[src/rtl/lsu_pkg.sv]
// Shared types and helpers for the load/store unit: access sizes, FSM states
// and the byte count of an access size.
package lsu_pkg;

    typedef enum logic [1:0] {
        SZ_B = 2'd0,
        SZ_H = 2'd1,
        SZ_W = 2'd2
    } size_e;

    typedef enum logic [2:0] {
        ST_IDLE,
        ST_RD0,
        ST_WR0,
        ST_RD1,
        ST_WR1,
        ST_RESP
    } state_e;

    // Illegal size 3 reports 4 bytes; it is trapped as an error before any access.
    function automatic logic [2:0] size_bytes(input logic [1:0] size);
        case (size)
            SZ_B:    size_bytes = 3'd1;
            SZ_H:    size_bytes = 3'd2;
            default: size_bytes = 3'd4;
        endcase
    endfunction

endpackage

[src/rtl/lsu_align.sv]
// Byte-lane alignment for the load/store unit.
// Merges store bytes into the w0/w1 words and extracts and extends load data.
module lsu_align
    import lsu_pkg::*;
(
    input  logic [1:0]  off,
    input  logic [1:0]  size,
    input  logic        is_unsigned,
    input  logic [31:0] wdata,
    input  logic [31:0] buf0,
    input  logic [31:0] buf1,
    output logic [31:0] merged0,
    output logic [31:0] merged1,
    output logic [31:0] rdata
);

    logic [2:0]  nbytes;
    logic [7:0]  lane_mask;
    logic [63:0] wdata_lanes;
    logic [31:0] raw;

    assign nbytes = size_bytes(size);

    // Lanes 0-3 belong to w0 and lanes 4-7 to w1 of the 64-bit {w1,w0} window.
    assign lane_mask   = ((8'd1 << nbytes) - 8'd1) << off;
    assign wdata_lanes = {32'd0, wdata} << {off, 3'b000};
    assign raw         = 32'({buf1, buf0} >> {off, 3'b000});

    always_comb begin
        merged0 = buf0;
        merged1 = buf1;
        for (int i = 0; i < 4; i++) begin
            if (lane_mask[i])
                merged0[8*i +: 8] = wdata_lanes[8*i +: 8];
            if (lane_mask[i+4])
                merged1[8*i +: 8] = wdata_lanes[32+8*i +: 8];
        end
    end

    always_comb begin
        case (size)
            SZ_B:    rdata = {{24{~is_unsigned & raw[7]}}, raw[7:0]};
            SZ_H:    rdata = {{16{~is_unsigned & raw[15]}}, raw[15:0]};
            default: rdata = raw;
        endcase
    end

endmodule

[src/rtl/load_store_unit.sv]
// Load/store unit: turns byte/half/word accesses at any byte address into
// word accesses, using read-modify-write for sub-word stores and splitting word-crossing accesses.
module load_store_unit
    import lsu_pkg::*;
#(
    parameter bit MISALIGNED_EN = 1'b1
) (
    input  logic        clk,
    input  logic        rst,
    input  logic        req_valid,
    output logic        req_ready,
    input  logic        req_we,
    input  logic [1:0]  req_size,
    input  logic        req_unsigned,
    input  logic [31:0] req_addr,
    input  logic [31:0] req_wdata,
    output logic        resp_valid,
    output logic [31:0] resp_rdata,
    output logic        resp_err,
    output logic [29:0] mem_addr,
    output logic [31:0] mem_wdata,
    output logic        mem_wen,
    output logic        mem_ren,
    input  logic [31:0] mem_rdata
);

    state_e      state;
    logic        we_q;
    logic        uns_q;
    logic [1:0]  size_q;
    logic [31:0] addr_q;
    logic [31:0] wdata_q;
    logic [31:0] buf0;
    logic [31:0] buf1;
    logic [29:0] last_addr;

    logic [1:0]  off;
    logic [3:0]  span;
    logic        split;
    logic [29:0] w0;
    logic [29:0] w1;

    logic [3:0]  req_span;
    logic        req_split;
    logic        req_err;
    logic        req_full_word;

    logic [31:0] buf0_nxt;
    logic [31:0] buf1_nxt;
    logic [31:0] merged0;
    logic [31:0] merged1;
    logic [31:0] load_data;

    assign off   = addr_q[1:0];
    assign span  = {2'b00, off} + {1'b0, size_bytes(size_q)};
    assign split = span > 4'd4;
    assign w0    = addr_q[31:2];
    assign w1    = w0 + 30'd1;

    assign req_span      = {2'b00, req_addr[1:0]} + {1'b0, size_bytes(req_size)};
    assign req_split     = req_span > 4'd4;
    assign req_err       = (req_size == 2'd3) || (req_split && !MISALIGNED_EN);
    assign req_full_word = req_we && (req_size == SZ_W) && (req_addr[1:0] == 2'b00);

    // Forward the word being read this cycle so the response can be registered on the same edge.
    assign buf0_nxt = (state == ST_RD0) ? mem_rdata : buf0;
    assign buf1_nxt = (state == ST_RD1) ? mem_rdata : buf1;

    lsu_align u_align (
        .off         (off),
        .size        (size_q),
        .is_unsigned (uns_q),
        .wdata       (wdata_q),
        .buf0        (buf0_nxt),
        .buf1        (buf1_nxt),
        .merged0     (merged0),
        .merged1     (merged1),
        .rdata       (load_data)
    );

    assign req_ready = (state == ST_IDLE) && !rst;
    assign mem_ren   = (state == ST_RD0) || (state == ST_RD1);
    assign mem_wen   = ((state == ST_WR0) || (state == ST_WR1)) && !rst;
    assign mem_wdata = (state == ST_WR1) ? merged1 : merged0;

    always_comb begin
        case (state)
            ST_RD0, ST_WR0: mem_addr = w0;
            ST_RD1, ST_WR1: mem_addr = w1;
            default:        mem_addr = last_addr;
        endcase
    end

    always_ff @(posedge clk) begin
        if (rst) begin
            state      <= ST_IDLE;
            resp_valid <= 1'b0;
            resp_rdata <= '0;
            resp_err   <= 1'b0;
            buf0       <= '0;
            buf1       <= '0;
            last_addr  <= '0;
            we_q       <= 1'b0;
            uns_q      <= 1'b0;
            size_q     <= '0;
            addr_q     <= '0;
            wdata_q    <= '0;
        end else begin
            resp_valid <= 1'b0;
            resp_err   <= 1'b0;
            resp_rdata <= '0;
            if (mem_ren || mem_wen)
                last_addr <= mem_addr;

            case (state)
                ST_IDLE: begin
                    if (req_valid) begin
                        we_q    <= req_we;
                        uns_q   <= req_unsigned;
                        size_q  <= req_size;
                        addr_q  <= req_addr;
                        wdata_q <= req_wdata;
                        if (req_err) begin
                            state      <= ST_RESP;
                            resp_valid <= 1'b1;
                            resp_err   <= 1'b1;
                        end else if (req_full_word) begin
                            state <= ST_WR0;
                        end else begin
                            state <= ST_RD0;
                        end
                    end
                end
                ST_RD0: begin
                    buf0 <= mem_rdata;
                    if (we_q) begin
                        state <= ST_WR0;
                    end else if (split) begin
                        state <= ST_RD1;
                    end else begin
                        state      <= ST_RESP;
                        resp_valid <= 1'b1;
                        resp_rdata <= load_data;
                    end
                end
                ST_WR0: begin
                    if (split) begin
                        state <= ST_RD1;
                    end else begin
                        state      <= ST_RESP;
                        resp_valid <= 1'b1;
                    end
                end
                ST_RD1: begin
                    buf1 <= mem_rdata;
                    if (we_q) begin
                        state <= ST_WR1;
                    end else begin
                        state      <= ST_RESP;
                        resp_valid <= 1'b1;
                        resp_rdata <= load_data;
                    end
                end
                ST_WR1: begin
                    state      <= ST_RESP;
                    resp_valid <= 1'b1;
                end
                default: state <= ST_IDLE;
            endcase
        end
    end

endmodule

[config.mk]
export PLATFORM = asap7
export DESIGN_NAME = load_store_unit
export DESIGN_NICKNAME = d
export VERILOG_FILES = /design/src/rtl/lsu_pkg.sv /design/src/rtl/lsu_align.sv /design/src/rtl/load_store_unit.sv
export SDC_FILE = /design/constraint.sdc
export NUM_CORES = 1
export LEC_CHECK = 0
export BUFFER_PORTS_ARGS = -buffer_cell BUFx2_ASAP7_75t_R
export CAP_MARGIN = 5
export CORE_UTILIZATION = 35
export CORNER = TC
export CTS_CLUSTER_DIAMETER = 10
export CTS_CLUSTER_SIZE = 25
export DETAILED_ROUTE_END_ITERATION = 8
export GPL_ROUTABILITY_DRIVEN = 0
export HOLD_SLACK_MARGIN = 6.0
export PLACE_DENSITY = 0.56
export SETUP_SLACK_MARGIN = 2.0
export SLEW_MARGIN = 20
export SYNTH_ARGS = -nofsm -noshare
export SYNTH_HDL_FRONTEND = slang
export SYNTH_HIERARCHICAL = 1
export SYNTH_MINIMUM_KEEP_SIZE = 0
export SYNTH_SLANG_ARGS = --single-unit
[constraint.sdc]
# times in ps, capacitances in fF
create_clock -name clk -period 491 [get_ports clk]
set_input_delay 24.55 -clock clk [delete_from_list [all_inputs] [get_ports clk]]
set_output_delay 24.55 -clock clk [all_outputs]
set_load 2 [all_outputs]
[asap7_excerpts/config.mk]
# Excerpt of asap7/config.mk
# A value set with ?= is a default, which the design's own settings replace.
export DONT_USE_CELLS          = *x1p*_ASAP7* *xp*_ASAP7*
export DONT_USE_CELLS          += SDF* ICG*
export IO_PLACER_H             ?= M4
export IO_PLACER_V             ?= M5
export MIN_ROUTING_LAYER       ?= M2
export MIN_CLK_ROUTING_LAYER   ?= M4
export MAX_ROUTING_LAYER       ?= M7
[asap7_excerpts/tech.lef]
# Excerpt of asap7/lef/asap7_tech_1x_201209.lef
LAYER M1
  TYPE ROUTING ;
  DIRECTION VERTICAL ;
  PITCH 0.036 ;
  WIDTH 0.018 ;
END M1
LAYER M2
  TYPE ROUTING ;
  DIRECTION HORIZONTAL ;
  WIDTH 0.018 ;
  PITCH 0.045 0.036 ;
END M2
LAYER M3
  TYPE ROUTING ;
  DIRECTION VERTICAL ;
  PITCH 0.036 ;
  WIDTH 0.018 ;
END M3
LAYER M4
  TYPE ROUTING ;
  DIRECTION HORIZONTAL ;
  PITCH 0.048 ;
  WIDTH 0.024 ;
END M4
LAYER M5
  TYPE ROUTING ;
  DIRECTION VERTICAL ;
  PITCH 0.048 ;
  WIDTH 0.024 ;
END M5
LAYER M6
  TYPE ROUTING ;
  DIRECTION HORIZONTAL ;
  PITCH 0.064 ;
  WIDTH 0.032 ;
END M6
LAYER M7
  TYPE ROUTING ;
  DIRECTION VERTICAL ;
  PITCH 0.064 ;
  WIDTH 0.032 ;
  TYPE ROUTING ;
  DIRECTION VERTICAL ;
END M7
# Excerpt of asap7/lef/asap7sc7p5t_28_R_1x_220121a.lef
SITE asap7sc7p5t
  CLASS CORE ;
  SIZE 0.054 BY 0.270 ;
END asap7sc7p5t
[asap7_excerpts/setRC.tcl]
# Excerpt of asap7/setRC.tcl
# kohm/um and fF/um, for estimates until the routed wires are extracted.
set_layer_rc -layer M2 -resistance 4.62311E-02 -capacitance 1.84542E-01
set_layer_rc -layer M3 -resistance 3.63251E-02 -capacitance 1.53955E-01
set_layer_rc -layer M4 -resistance 2.03083E-02 -capacitance 1.89434E-01
set_layer_rc -layer M5 -resistance 1.93005E-02 -capacitance 1.71593E-01
set_layer_rc -layer M6 -resistance 1.18619E-02 -capacitance 1.76146E-01
set_layer_rc -layer M7 -resistance 1.25311E-02 -capacitance 1.47030E-01
set_wire_rc -signal -resistance 3.23151E-02 -capacitance 1.73323E-01
set_wire_rc -clock -resistance 5.13971E-02 -capacitance 1.44549E-01
[asap7_excerpts/cells.lib]
/* Parts of the Liberty data used for synthesis and timing (excerpt, values as in the source). It
   holds, for a selection of cell families, the type with the most instances after synthesis of run
   1. Some cells of the worst setup path after synthesis of run 1 are included. Delay tables are
   given for some arcs of that path. Further tables are examples, with their first few index points
   only. Units and nominal conditions, the same in each file, are given once. Everything else is
   left out. */
/* asap7/lib/NLDM/asap7sc7p5t_AO_RVT_TT_nldm_211120.lib.gz */
library (asap7sc7p5t_AO_RVT_TT_nldm_211120) {
  delay_model : table_lookup;
  capacitive_load_unit (1,ff);
  leakage_power_unit : "1pW";
  time_unit : "1ps";
  voltage_unit : "1V";
  nom_temperature : 25;
  nom_voltage : 0.7;
  operating_conditions (PVT_0P7V_25C) {
    process : 1;
    temperature : 25;
    voltage : 0.7;
  }
  power_lut_template (power_template_7x7_x1) {
    variable_1 : input_transition_time;
    variable_2 : total_output_net_capacitance;
  }
  cell (AO21x1_ASAP7_75t_R) {
    area : 0.08748;
    leakage_power () {
      value : 121.333;
    }
    pin (Y) {
      direction : output;
      function : "(A1 * A2) + (B)";
      internal_power () {
        related_pin : "B";
        when : "(!A1 * !A2)";
        rise_power (power_template_7x7_x1) {
          index_1 ("5, 10, 20");
          index_2 ("0.72, 1.44");
          values ( \
            "0.101072, 0.105126", \
            "0.096912, 0.100737", \
            "0.092836, 0.0960597" \
          );
        }
      }
    }
    pin (A1) {
      direction : input;
      capacitance : 0.556025;
    }
    pin (A2) {
      direction : input;
      capacitance : 0.57002;
    }
    pin (B) {
      direction : input;
      capacitance : 0.570737;
    }
  }
}
/* asap7/lib/NLDM/asap7sc7p5t_INVBUF_RVT_TT_nldm_220122.lib.gz */
library (asap7sc7p5t_INVBUF_RVT_TT_nldm_211120) {
  lu_table_template (delay_template_7x7_x1) {
    variable_1 : input_net_transition;
    variable_2 : total_output_net_capacitance;
  }
  cell (BUFx3_ASAP7_75t_R) {
    area : 0.08748;
    pin (Y) {
      direction : output;
      function : "A";
      timing () {
        related_pin : "A";
        timing_sense : positive_unate;
        timing_type : combinational;
        cell_fall (delay_template_7x7_x1) {
          index_1 ("5, 10, 20, 40, 80, 160, 320");
          index_2 ("1.44, 2.88, 5.76, 11.52, 23.04, 46.08, 92.16");
          values ( \
            "16.6395, 18.8667, 22.6254, 29.2754, 41.9648, 67.0208, 116.975", \
            "18.3329, 20.5664, 24.3236, 30.9962, 43.6936, 68.7655, 118.733", \
            "22.0225, 24.2364, 27.9728, 34.4761, 47.1618, 72.2073, 122.171", \
            "28.2286, 30.5576, 34.4179, 41.1153, 53.6814, 78.6843, 128.637", \
            "36.802, 39.3076, 43.3931, 50.3196, 63.009, 88.0221, 137.98", \
            "48.5232, 51.374, 55.7983, 62.9923, 75.8811, 100.929, 150.946", \
            "64.3952, 67.6884, 72.6856, 80.5673, 93.6845, 118.575, 168.232" \
          );
        }
      }
    }
    pin (A) {
      direction : input;
      capacitance : 0.62959;
    }
  }
  cell (INVx1_ASAP7_75t_R) {
    area : 0.04374;
    leakage_power () {
      value : 51.1588;
    }
    pin (Y) {
      direction : output;
      function : "!A";
    }
    pin (A) {
      direction : input;
      capacitance : 0.619928;
    }
  }
}
/* asap7/lib/NLDM/asap7sc7p5t_OA_RVT_TT_nldm_211120.lib.gz */
library (asap7sc7p5t_OA_RVT_TT_nldm_211120) {
  cell (OA211x2_ASAP7_75t_R) {
    area : 0.11664;
    leakage_power () {
      value : 158.446;
    }
    pin (Y) {
      direction : output;
      function : "(A1 * B * C) + (A2 * B * C)";
    }
    pin (A1) {
      direction : input;
      capacitance : 0.488092;
    }
    pin (A2) {
      direction : input;
      capacitance : 0.516908;
    }
    pin (B) {
      direction : input;
      capacitance : 0.393812;
    }
    pin (C) {
      direction : input;
      capacitance : 0.404454;
    }
  }
}
/* asap7/lib/NLDM/asap7sc7p5t_SEQ_RVT_TT_nldm_220123.lib */
library (asap7sc7p5t_SEQ_RVT_TT_nldm_220123) {
  power_lut_template (passive_power_template_7x1) {
    variable_1 : input_transition_time;
  }
  cell (DFFHQNx1_ASAP7_75t_R) {
    area : 0.2916;
    leakage_power () {
      value : 229.737;
    }
    pin (QN) {
      direction : output;
      function : "IQN";
    }
    pin (CLK) {
      direction : input;
      capacitance : 0.474736;
      internal_power () {
        when : "(!D * !QN)";
        fall_power (passive_power_template_7x1) {
          index_1 ("5, 10");
          values ( \
            "0.573837, 0.570405" \
          );
        }
      }
    }
    pin (D) {
      direction : input;
      capacitance : 0.558822;
    }
    ff (IQN,IQNN) {
      clocked_on : "CLK";
      next_state : "!D";
    }
  }
}
/* asap7/lib/NLDM/asap7sc7p5t_SIMPLE_RVT_TT_nldm_211120.lib.gz */
library (asap7sc7p5t_SIMPLE_RVT_TT_nldm_211120) {
  lu_table_template (delay_template_7x7_x1) {
    variable_1 : input_net_transition;
    variable_2 : total_output_net_capacitance;
  }
  cell (AND2x2_ASAP7_75t_R) {
    area : 0.08748;
    leakage_power () {
      value : 149.786;
    }
    pin (Y) {
      direction : output;
      function : "(A * B)";
    }
    pin (A) {
      direction : input;
      capacitance : 0.483326;
    }
    pin (B) {
      direction : input;
      capacitance : 0.526322;
    }
  }
  cell (AND3x1_ASAP7_75t_R) {
    area : 0.08748;
    pin (Y) {
      direction : output;
      function : "(A * B * C)";
      timing () {
        related_pin : "B";
        timing_sense : positive_unate;
        timing_type : combinational;
        cell_rise (delay_template_7x7_x1) {
          index_1 ("5, 10, 20, 40, 80, 160, 320");
          index_2 ("0.72, 1.44, 2.88, 5.76, 11.52, 23.04, 46.08");
          values ( \
            "22.9573, 26.7061, 33.1734, 44.982, 67.8443, 113.285, 204.001", \
            "24.1001, 27.8392, 34.2918, 46.1185, 68.9829, 114.424, 205.138", \
            "26.3619, 30.0796, 36.5231, 48.3377, 71.2109, 116.645, 207.375", \
            "30.2558, 34.1009, 40.6426, 52.5282, 75.4107, 120.863, 211.598", \
            "36.0929, 39.9638, 46.6283, 58.6928, 81.8073, 127.282, 218.033", \
            "44.0733, 48.1499, 54.9234, 67.0659, 90.2441, 136.11, 226.82", \
            "55.2132, 59.7234, 66.812, 79.244, 102.313, 148.075, 239.221" \
          );
        }
      }
    }
    pin (A) {
      direction : input;
      capacitance : 0.589755;
    }
    pin (B) {
      direction : input;
      capacitance : 0.553015;
    }
    pin (C) {
      direction : input;
      capacitance : 0.55229;
    }
  }
  cell (NOR2x1_ASAP7_75t_R) {
    area : 0.08748;
    pin (Y) {
      direction : output;
      function : "(!A * !B)";
      timing () {
        related_pin : "B";
        timing_sense : negative_unate;
        timing_type : combinational;
        cell_fall (delay_template_7x7_x1) {
          index_1 ("5, 10, 20, 40, 80, 160, 320");
          index_2 ("0.72, 1.44, 2.88, 5.76, 11.52, 23.04, 46.08");
          values ( \
            "7.43746, 9.9339, 14.7059, 24.0768, 42.7838, 80.1094, 154.764", \
            "9.06089, 11.5417, 16.4448, 25.7787, 44.5342, 81.8424, 156.466", \
            "11.6821, 14.8341, 19.867, 29.299, 48.0189, 85.2409, 159.968", \
            "15.2783, 19.5744, 26.2043, 36.3938, 55.0684, 92.5107, 166.811", \
            "20.1884, 25.9605, 35.1044, 48.7026, 69.7167, 107.044, 181.205", \
            "26.9752, 34.8514, 47.2917, 66.0905, 94.0984, 135.964, 210.14", \
            "36.3657, 47.0843, 63.6853, 89.4632, 127.108, 184.665, 268.804" \
          );
        }
      }
    }
    pin (A) {
      direction : input;
      capacitance : 1.00136;
    }
    pin (B) {
      direction : input;
      capacitance : 1.01718;
    }
  }
}
The excerpt's cells in the synthesized netlist of run 1
Instances and area
  DFFHQNx1: number 199, area 58.028 um2
  AO21x1: number 192, area 16.796 um2
  AND2x2: number 159, area 13.909 um2
  INVx1: number 150, area 6.561 um2
  OA211x2: number 141, area 16.446 um2
  NOR2x1: number 75, area 6.561 um2
  AND3x1: number 50, area 4.374 um2
  BUFx3: number 13, area 1.137 um2
  other types (35): number 542, area 55.389 um2
  all cells: number 1521, area 179.203 um2

Worst setup path after synthesis of run 1, arc by arc
OpenSTA, ideal clock, no wires.
Start of the path
  kind: register -> register
  clock arrival at the launching flip-flop: 0.0 ps
Arcs
  DFFHQNx1: arc CLK -> QN, edges rise -> fall, input transition 0.0 ps, output load 0.63 fF, cell delay 43.0 ps
  BUFx3: arc A -> Y, edges fall -> fall, input transition 18.0 ps, output load 5.37 fF, cell delay 26.7 ps
  INVx1: arc A -> Y, edges fall -> rise, input transition 16.7 ps, output load 3.88 fF, cell delay 23.8 ps
  AND3x1: arc B -> Y, edges rise -> rise, input transition 37.0 ps, output load 1.66 fF, cell delay 34.5 ps
  BUFx2: arc A -> Y, edges rise -> rise, input transition 21.2 ps, output load 7.76 fF, cell delay 35.9 ps
  BUFx2: arc A -> Y, edges rise -> rise, input transition 37.6 ps, output load 10.17 fF, cell delay 45.3 ps
  NOR2x1: arc B -> Y, edges rise -> fall, input transition 48.2 ps, output load 0.57 fF, cell delay 15.3 ps
  AO21x1: arc B -> Y, edges fall -> fall, input transition 15.5 ps, output load 2.23 fF, cell delay 29.4 ps
  AND2x2: arc B -> Y, edges fall -> fall, input transition 19.6 ps, output load 0.57 fF, cell delay 22.4 ps
  AO21x1: arc B -> Y, edges fall -> fall, input transition 7.2 ps, output load 1.62 fF, cell delay 25.1 ps
  OA211x2: arc A2 -> Y, edges fall -> fall, input transition 15.6 ps, output load 1.20 fF, cell delay 33.9 ps
  BUFx6f: arc A -> Y, edges fall -> fall, input transition 14.8 ps, output load 4.70 fF, cell delay 20.8 ps
  BUFx6f: arc A -> Y, edges fall -> fall, input transition 10.1 ps, output load 5.89 fF, cell delay 20.1 ps
  OR3x1: arc A -> Y, edges fall -> fall, input transition 11.4 ps, output load 0.47 fF, cell delay 25.9 ps
  AND2x2: arc A -> Y, edges fall -> fall, input transition 10.3 ps, output load 0.56 fF, cell delay 19.9 ps
At the end point
  data arrival time: 421.9 ps
  required time: 485.7 ps
  slack: 63.8 ps

==> results of run 1 <==
-- power by group through the flow --
stage	clock network [mW]	logic, mW	registers (mW)
3_5_place_dp	0	1.27	0.744
5_1_grt	0.510	1.38	0.733
2_1_floorplan	0	1.05	0.729
6_report	0.490	1.32	0.728
3_3_place_gp	0	1.27	0.743
4_1_cts	0.494	1.31	0.728
-- final timing paths --
kind,from,endpoint,slack [ps]
hold / removal,req_wdata[9],wdata_q[9],8
hold reg to reg,last_addr[25],last_addr[25],59
setup / recovery,state[0],mem_wdata[20],9
setup reg to reg,state[0],resp_rdata[24],85
-- synth_stat cells (2+ instances only) --
cell type    n  area (um2)
OA211x2    141        16.4
NOR2x1      75        6.56
AO32x1      14        1.63
BUFx4f       2       0.233
INVx1      150        6.56
OAI22x1      5       0.729
OR5x1        3       0.350
NOR3x1       5       0.802
BUFx2      115        8.38
BUFx3       13        1.14
AO221x1     11        1.60
OA22x2       4       0.583
OR3x1       42        3.67
AOI21x1     36        4.20
AOI211x1    16        2.80
AO21x1     192        16.8
AO222x2      3       0.525
AND4x1       2       0.204
OR4x1       12        1.22
AND2x2     159        13.9
BUFx6f       7        1.02
OA21x2      70        7.14
OR2x2       74        6.47
AOI221x1     2       0.408
AND3x1      50        4.37
AO211x2      9        2.10
NAND2x1     75        6.56
OA31x2       3       0.656
DFFHQNx1   199        58.0
OR4x2        2       0.233
OAI21x1     18        2.10
-- layout make-up --
class | count | area share
flip-flops and latches | 199 | 0.272
well taps | 166 | 0.0227
inverters | 152 | 0.0319
clock inverters | 13 | 0.0147
clock buffers | 19 | 0.0264
multi-input cells | 1032 | 0.486
repair buffers | 411 | 0.146
-- repair_timing --
action,4_1_cts,5_1_grt
pin swaps,0,2
hold endpoints to repair,147,10
endpoints found under the setup margin,50,27
gates resized for setup,10,10
setup buffers,0,4
hold buffers,171,10
-- state kept, by name, summed over array words and instances (netlist names) --
name and cells:
addr_q 32, buf0 32, buf1 32, last_addr 30, resp_err 1, resp_rdata 32
resp_valid 1, size_q 2, state 3, uns_q 1, wdata_q 32, we_q 1
-- per-layer routing --
| layer | vias up | routed length, um |
|---|---|---|
| M1 | 5783 | - |
| M2 | 8161 | 2180 |
| M3 | 937 | 2350 |
| M4 | 121 | 496 |
| M5 | 2 | 136 |
| M6 | 0 | 1 |
| M7 | - | 0 |
-- worst min-delay path: stages --
cell,delay (ps)
BUFx2,13
BUFx2,16
OR2x2,17
OA211x2,22
-- kinds of logic (layout without fill, tap and decap cells) --
kind of cell | count (synthesis) | after routing | share of synthesized area
flip-flops | 199 | 199 | 0.324
XOR/XNOR | 2 | 2 | 0.00179
AO/OA/AOI/OAI | 527 | 527 | 0.324
buffers and inverters | 290 | 595 | 0.0990
AND/OR/NAND/NOR | 503 | 503 | 0.251
-- stage by stage --
step           hold slack (ps)  utilization
2_1_floorplan             40.9            -
3_3_place_gp              57.9        0.376
3_5_place_dp              58.1        0.376
4_1_cts                   6.20        0.419
5_1_grt                   5.85        0.422
6_report                  7.79        0.422
==> metrics.md, run 1 <==
| Metric | Value |
|---|---|
| Clk sink count | slightly below 200 |
| PortBufs | between 200 and 250 |
| Max Fclk | between 2000 and 2500 MHz |
| Boundary Pins | just over 200 |
| Unrepaired setup endpoints after global routing | false |
| CP Launch Type | flop |
| Max Cap Violations | 0 |
| GR M3 Demand/Resource | 0.190 |
| Outcome | complete, no violations |
| Row count | between 80 and 90 |
| Final WS setup | slightly above 9 ps |
| Worst skew pair latency | 85 ps |
| Worst-path cell chain | INVx3, AND3x1, BUFx8, NOR2x1, AO21x1, OA21x2, AO21x1, AO222x2, AO21x1, BUFx2 |
| Sequential-to-total area share from yosys stat | 0.324 |
| Arr. time, crit path | 457 ps |
| Final setup viols | 0 |
| HP Class | input port to flop |
| CP required | approximately 470 ps |
| WHS Path Cells | 4 |
| Ys Warns | 33 |
| Final period util | 0.981 |
| Gr usage total | 0.101 |
| DP HPWL | 3.75 mm |
| Worst vdd ir | between 0.003 and 0.004 V |
| Worst path slowest cell | DFFHQNx2 |
| Reg power frac | 0.287 |
| Internal | roughly 1.5 mW |
| Post-DP Area | between 150 and 200 um2 |
| Power per cell area | between 10,000 and 15,000 mW/mm2 |
| Die ar. | roughly 600 um2 |
| Critical path's top delay family | compound AO/OA/AOI/OAI gates |
| Area delta synth->final | 19.0% |
| Pin count of the biggest net entering global routing | 93 |
| Switch share | 0.397 |
| Most frequent cells in the layout | 382 x BUFx2, 196 x DFFHQNx1, 191 x AO21x1 |
| First-pass GRT wire length | roughly 7.6 mm |
| Total core area | roughly 500 um2 |
| Inst Count DP | approximately 1.8k |
| Clock root cell | BUFx8 |
| WP depth | 10 |
| TritonCTS clock tree | done |
| Remaining DRCs | 0 |
| Most Used Layer, Global Route | M2 |
| Tmin final | 482 ps |
| Layout cell share with drive strength beyond 1 | 0.507 |
| Clock transition at the registers of the reported paths | about 16 ps |
| Post-route design area | between 200 and 250 um2 |
| Initial Utilization | 0.354 |
| Slew at the pin closest to its max-slew limit | 201 ps |
| Worst Path Max Fanout | 35 |
| Worst path buffer plus inverter count | 3 |
| Commonest non-fill, non-tap cell in the layout | BUFx2 |
| Num CTS Buffers | 17 |
| Die Y | approximately 25 um |
| Post-synth ARST share | 0 |
| Post-synthesis area per instance | approximately 0.12 um2 |
| Synth Cell Area | about 180 um2 |
| Post-route insts no fill | 1,992 |
| Initial DRC Count | about 370 |
| Critical path type | flop to primary output |
| Syn Nets | 1,624 |
| H-tree depth | 4 |
| CP endpoint kind | primary output |
| Final Power | 2.53 mW |
| Post-Place Worst Slack | 42.9 ps |
| Clock power frac | 0.193 |
| M4 Use GR | 0.0316 |
| Wire per inst | 2.59 um |
| # fillers | about 2.6k |
| Clock Skew | between 9 and 10 ps |
| Nets | 1,916 |
| P_leak | 206 nW |
| Rel. slew slack | 0.371 |
| Critical path's largest stage delay | 73 ps |
| Post-route ant nets | 0 |
| Vias per Instance | ~7.5 |
| Slew Limit Fails | 0 |
| Final Hold Viols | 0 |
| Die W | about 25 um |
| Mapped Cells | around 1.5k |
| Switching power | about 1.0 mW |
| Most used DFF post-synth | DFFHQNx1 |
| Synthesized flop and latch total | 199 |
| M2 global-route usage | 0.251 |
| Setup TNS | 0 ps |
| Vias in the first global route | approximately 13k |
| Area of the multi-input gates | slightly above 100 um2 |
| Detailed-route via count | 15.0k |
| Pre-antenna DRT Iters | 4 |
| R2R depth | 11 |
| Ant diodes | 0 |
| Final wirelength | around 5.2 mm |
| Combinational power share | 0.519 |
| Post-synth cell types | 43 |
| Crit-path most repeated cell | AO21x1 |
| Reg area | ~58 um2 |
| Gr ovfl total | 0 |
| Max clock buf depth | 2 |
No activity file was read; power rests on OpenSTA's default activity.
==> inputs of run 2 (changes only) <==
CELL_PAD_IN_SITES_DETAIL_PLACEMENT = 0   (was unset)
CELL_PAD_IN_SITES_GLOBAL_PLACEMENT = 1   (was unset)
CTS_CLUSTER_DIAMETER = 40   (was 10)
PLACE_DENSITY = 0.7   (was 0.56)
clock period = 400 ps   (was 491 ps; I/O delays follow)
==> metrics.md, run 2 (synthesized netlist as in run 1, its figures left out) <==
| Metric | Value |
|---|---|
| CP Launch Type | flop |
| Max clock buf depth | 2 (unchanged) |
| Max Cap Violations | 0 (unchanged) |
| Final setup viols | 24 (+24) |
| Pin count of the biggest net entering global routing | 156 (+68%) |
| Ant diodes | 0 (unchanged) |
| P_leak | 249 nW (+21%) |
| Clk sink count | 199 (unchanged) |
| Wire per inst | 2.63 um (+1.5%) |
| Outcome | finished with violations |
| Gr usage total | 0.109 (+0.00715) |
| Critical path type | flop to primary output |
| Nets | 2,093 (+9.2%) |
| Final wirelength | 5.71 mm (+10%) |
| Unrepaired setup endpoints after global routing | true |
| Detailed-route via count | 16.1k (+7.6%) |
| Hold EP | buf1[21] |
| Gr ovfl total | 0 (unchanged) |
| Initial DRC Count | 403 (+10%) |
| Slew Limit Fails | 0 (unchanged) |
| Initial Utilization | 0.354 (unchanged) |
| Arr. time, crit path | 392 ps (-65 ps) |
| R2r setup slk | 18 ps (-66 ps) |
| Die ar. | 606 um2 (unchanged) |
| Commonest non-fill, non-tap cell in the layout | BUFx2 |
| Rel. slew slack | 0.503 (+0.132) |
| Tmin final | between 400 and 500 ps |
| Layout cell share with drive strength beyond 1 | 0.583 (+0.0763) |
| Worst skew pair latency | 84 ps (about the same) |
| Worst Path Max Fanout | 6 (-83%) |
| RR Endpoint | resp_rdata[18] |
| Total core area | 506 um2 (unchanged) |
| Power per cell area | 14,700 mW/mm2 (+24%) |
| Inst Count DP | 1,801 (+1.5%) |
| Vias per Instance | 7.44 (-1.2%) |
| Final Hold Viols | 0 (unchanged) |
| TritonCTS clock tree | done |
| Die W | 24.6 um (unchanged) |
| Clock Skew | 8.08 ps (-1.73 ps) |
| Violated checks | setup timing |
| Hold Slack | 10.1 ps (+2.27 ps) |
| Pre-antenna DRT Iters | 4 (unchanged) |
| Post-route ant nets | 0 (unchanged) |
| Final WS setup | -12.2 ps (-21.4 ps) |
| CP endpoint kind | primary output |
| HP Class | input port to flop |
| Final Power | 3.45 mW (+36%) |
| Setup TNS | -92.1 ps (-92.1 ps) |
| Slew at the pin closest to its max-slew limit | 159 ps (-42.2 ps) |
| Boundary Pins | 202 (unchanged) |
| HP Start | mem_rdata[21] |
| First-pass GRT wire length | 8.12 mm (+6.4%) |
| Num CTS Buffers | 17 (unchanged) |
| Max Fclk | 2430 MHz |
| Clock root cell | BUFx8 |
| DP HPWL | 3.84 mm (+2.2%) |
| R2R depth | 11 (unchanged) |
| PortBufs | 201 (unchanged) |
| Post-route insts no fill | 2,168 (+8.8%) |
| Remaining DRCs | 0 (unchanged) |
| Row count | 83 (unchanged) |
| Area delta synth->final | 30.7% |
| H-tree depth | 4 (unchanged) |
| WHS Path Cells | 4 (unchanged) |
| Final period util | 1.03 |
| CP required | 380 ps (-86 ps) |
| Most frequent cells in the layout | 368 x BUFx2, 199 x DFFHQNx1, 163 x BUFx3 |
| Clock transition at the registers of the reported paths | 15 ps (about the same) |
| FF-to-FF Start | state[1] |
| Post-Place Worst Slack | 28.9 ps (-14.0 ps) |
| Vias in the first global route | 13.7k (+5.2%) |
| Die Y | 24.6 um (unchanged) |
| Worst vdd ir | 0.00545 V (+44%) |
-- run 2: routing by layer --
| metal | share of wire | track usage | wire length [um] |
|---|---|---|---|
| M4 | 0.11 | 0.0373 | 643 |
| M7 | 0 | 0 | 0 |
| M3 | 0.46 | 0.202 | 2610 |
| M6 | 0.00035 | 0 | 2 |
| M5 | 0.025 | 0.0241 | 141 |
| M2 | 0.40 | 0.268 | 2310 |
-- run 2: worst max path at each step --
stage          startpoint              to  cells past startpoint  slack, ps
6_report        addr_q[9]    mem_addr[25]                      7        -12
5_1_grt        addr_q[11]    mem_addr[29]                      7        -22
4_1_cts         addr_q[9]    mem_addr[25]                      7        -14
3_5_place_dp   addr_q[11]    mem_addr[25]                      7         29
3_3_place_gp   addr_q[11]    mem_addr[25]                      7         31
2_1_floorplan    state[0]  resp_rdata[23]                     14          6
-- run 2: critical path, stage by stage (launching register included) --
cell and delay, ps:
DFFHQNx1 54, OR4x1 52, OR4x2 62, OR3x1 37
OR4x1 40, AND2x2 24, NAND3x1 15, BUFx3 23
-- run 2: layout make-up --
cell class,instances,area [um2]
Tap cell,166,4.84
Sequential cell,199,58.0
Fill cell,2597,272
Timing Repair Buffer,581,49.7
Clock inverter,9,1.09
Inverter,152,7.13
Clock buffer,22,6.94
Multi-Input combinational cell,1039,107
-- run 2: timing repair --
action                     in CTS  in global routing
hold endpoints to repair      144                 19
setup endpoints to repair      62                 61
setup buffers                  46                 57
gates resized for setup        87                113
pin swaps                      32                 32
hold buffers                  199                 16
cloned                         12                 11
-- run 2: report_power, final --
| group | internal [mW] | switching, mW |
|---|---|---|
| sequential | 0.812 | 0.0706 |
| combinational | 0.940 | 0.970 |
| clock | 0.389 | 0.269 |
| total | 2.14 | 1.31 |
-- run 2: through the flow --
stage	utilization	cell area [um2]
after floorplan	-	179
after global placement	0.382	193
after detailed placement	0.382	193
after CTS	0.442	224
after global routing	0.463	234
final	0.463	234
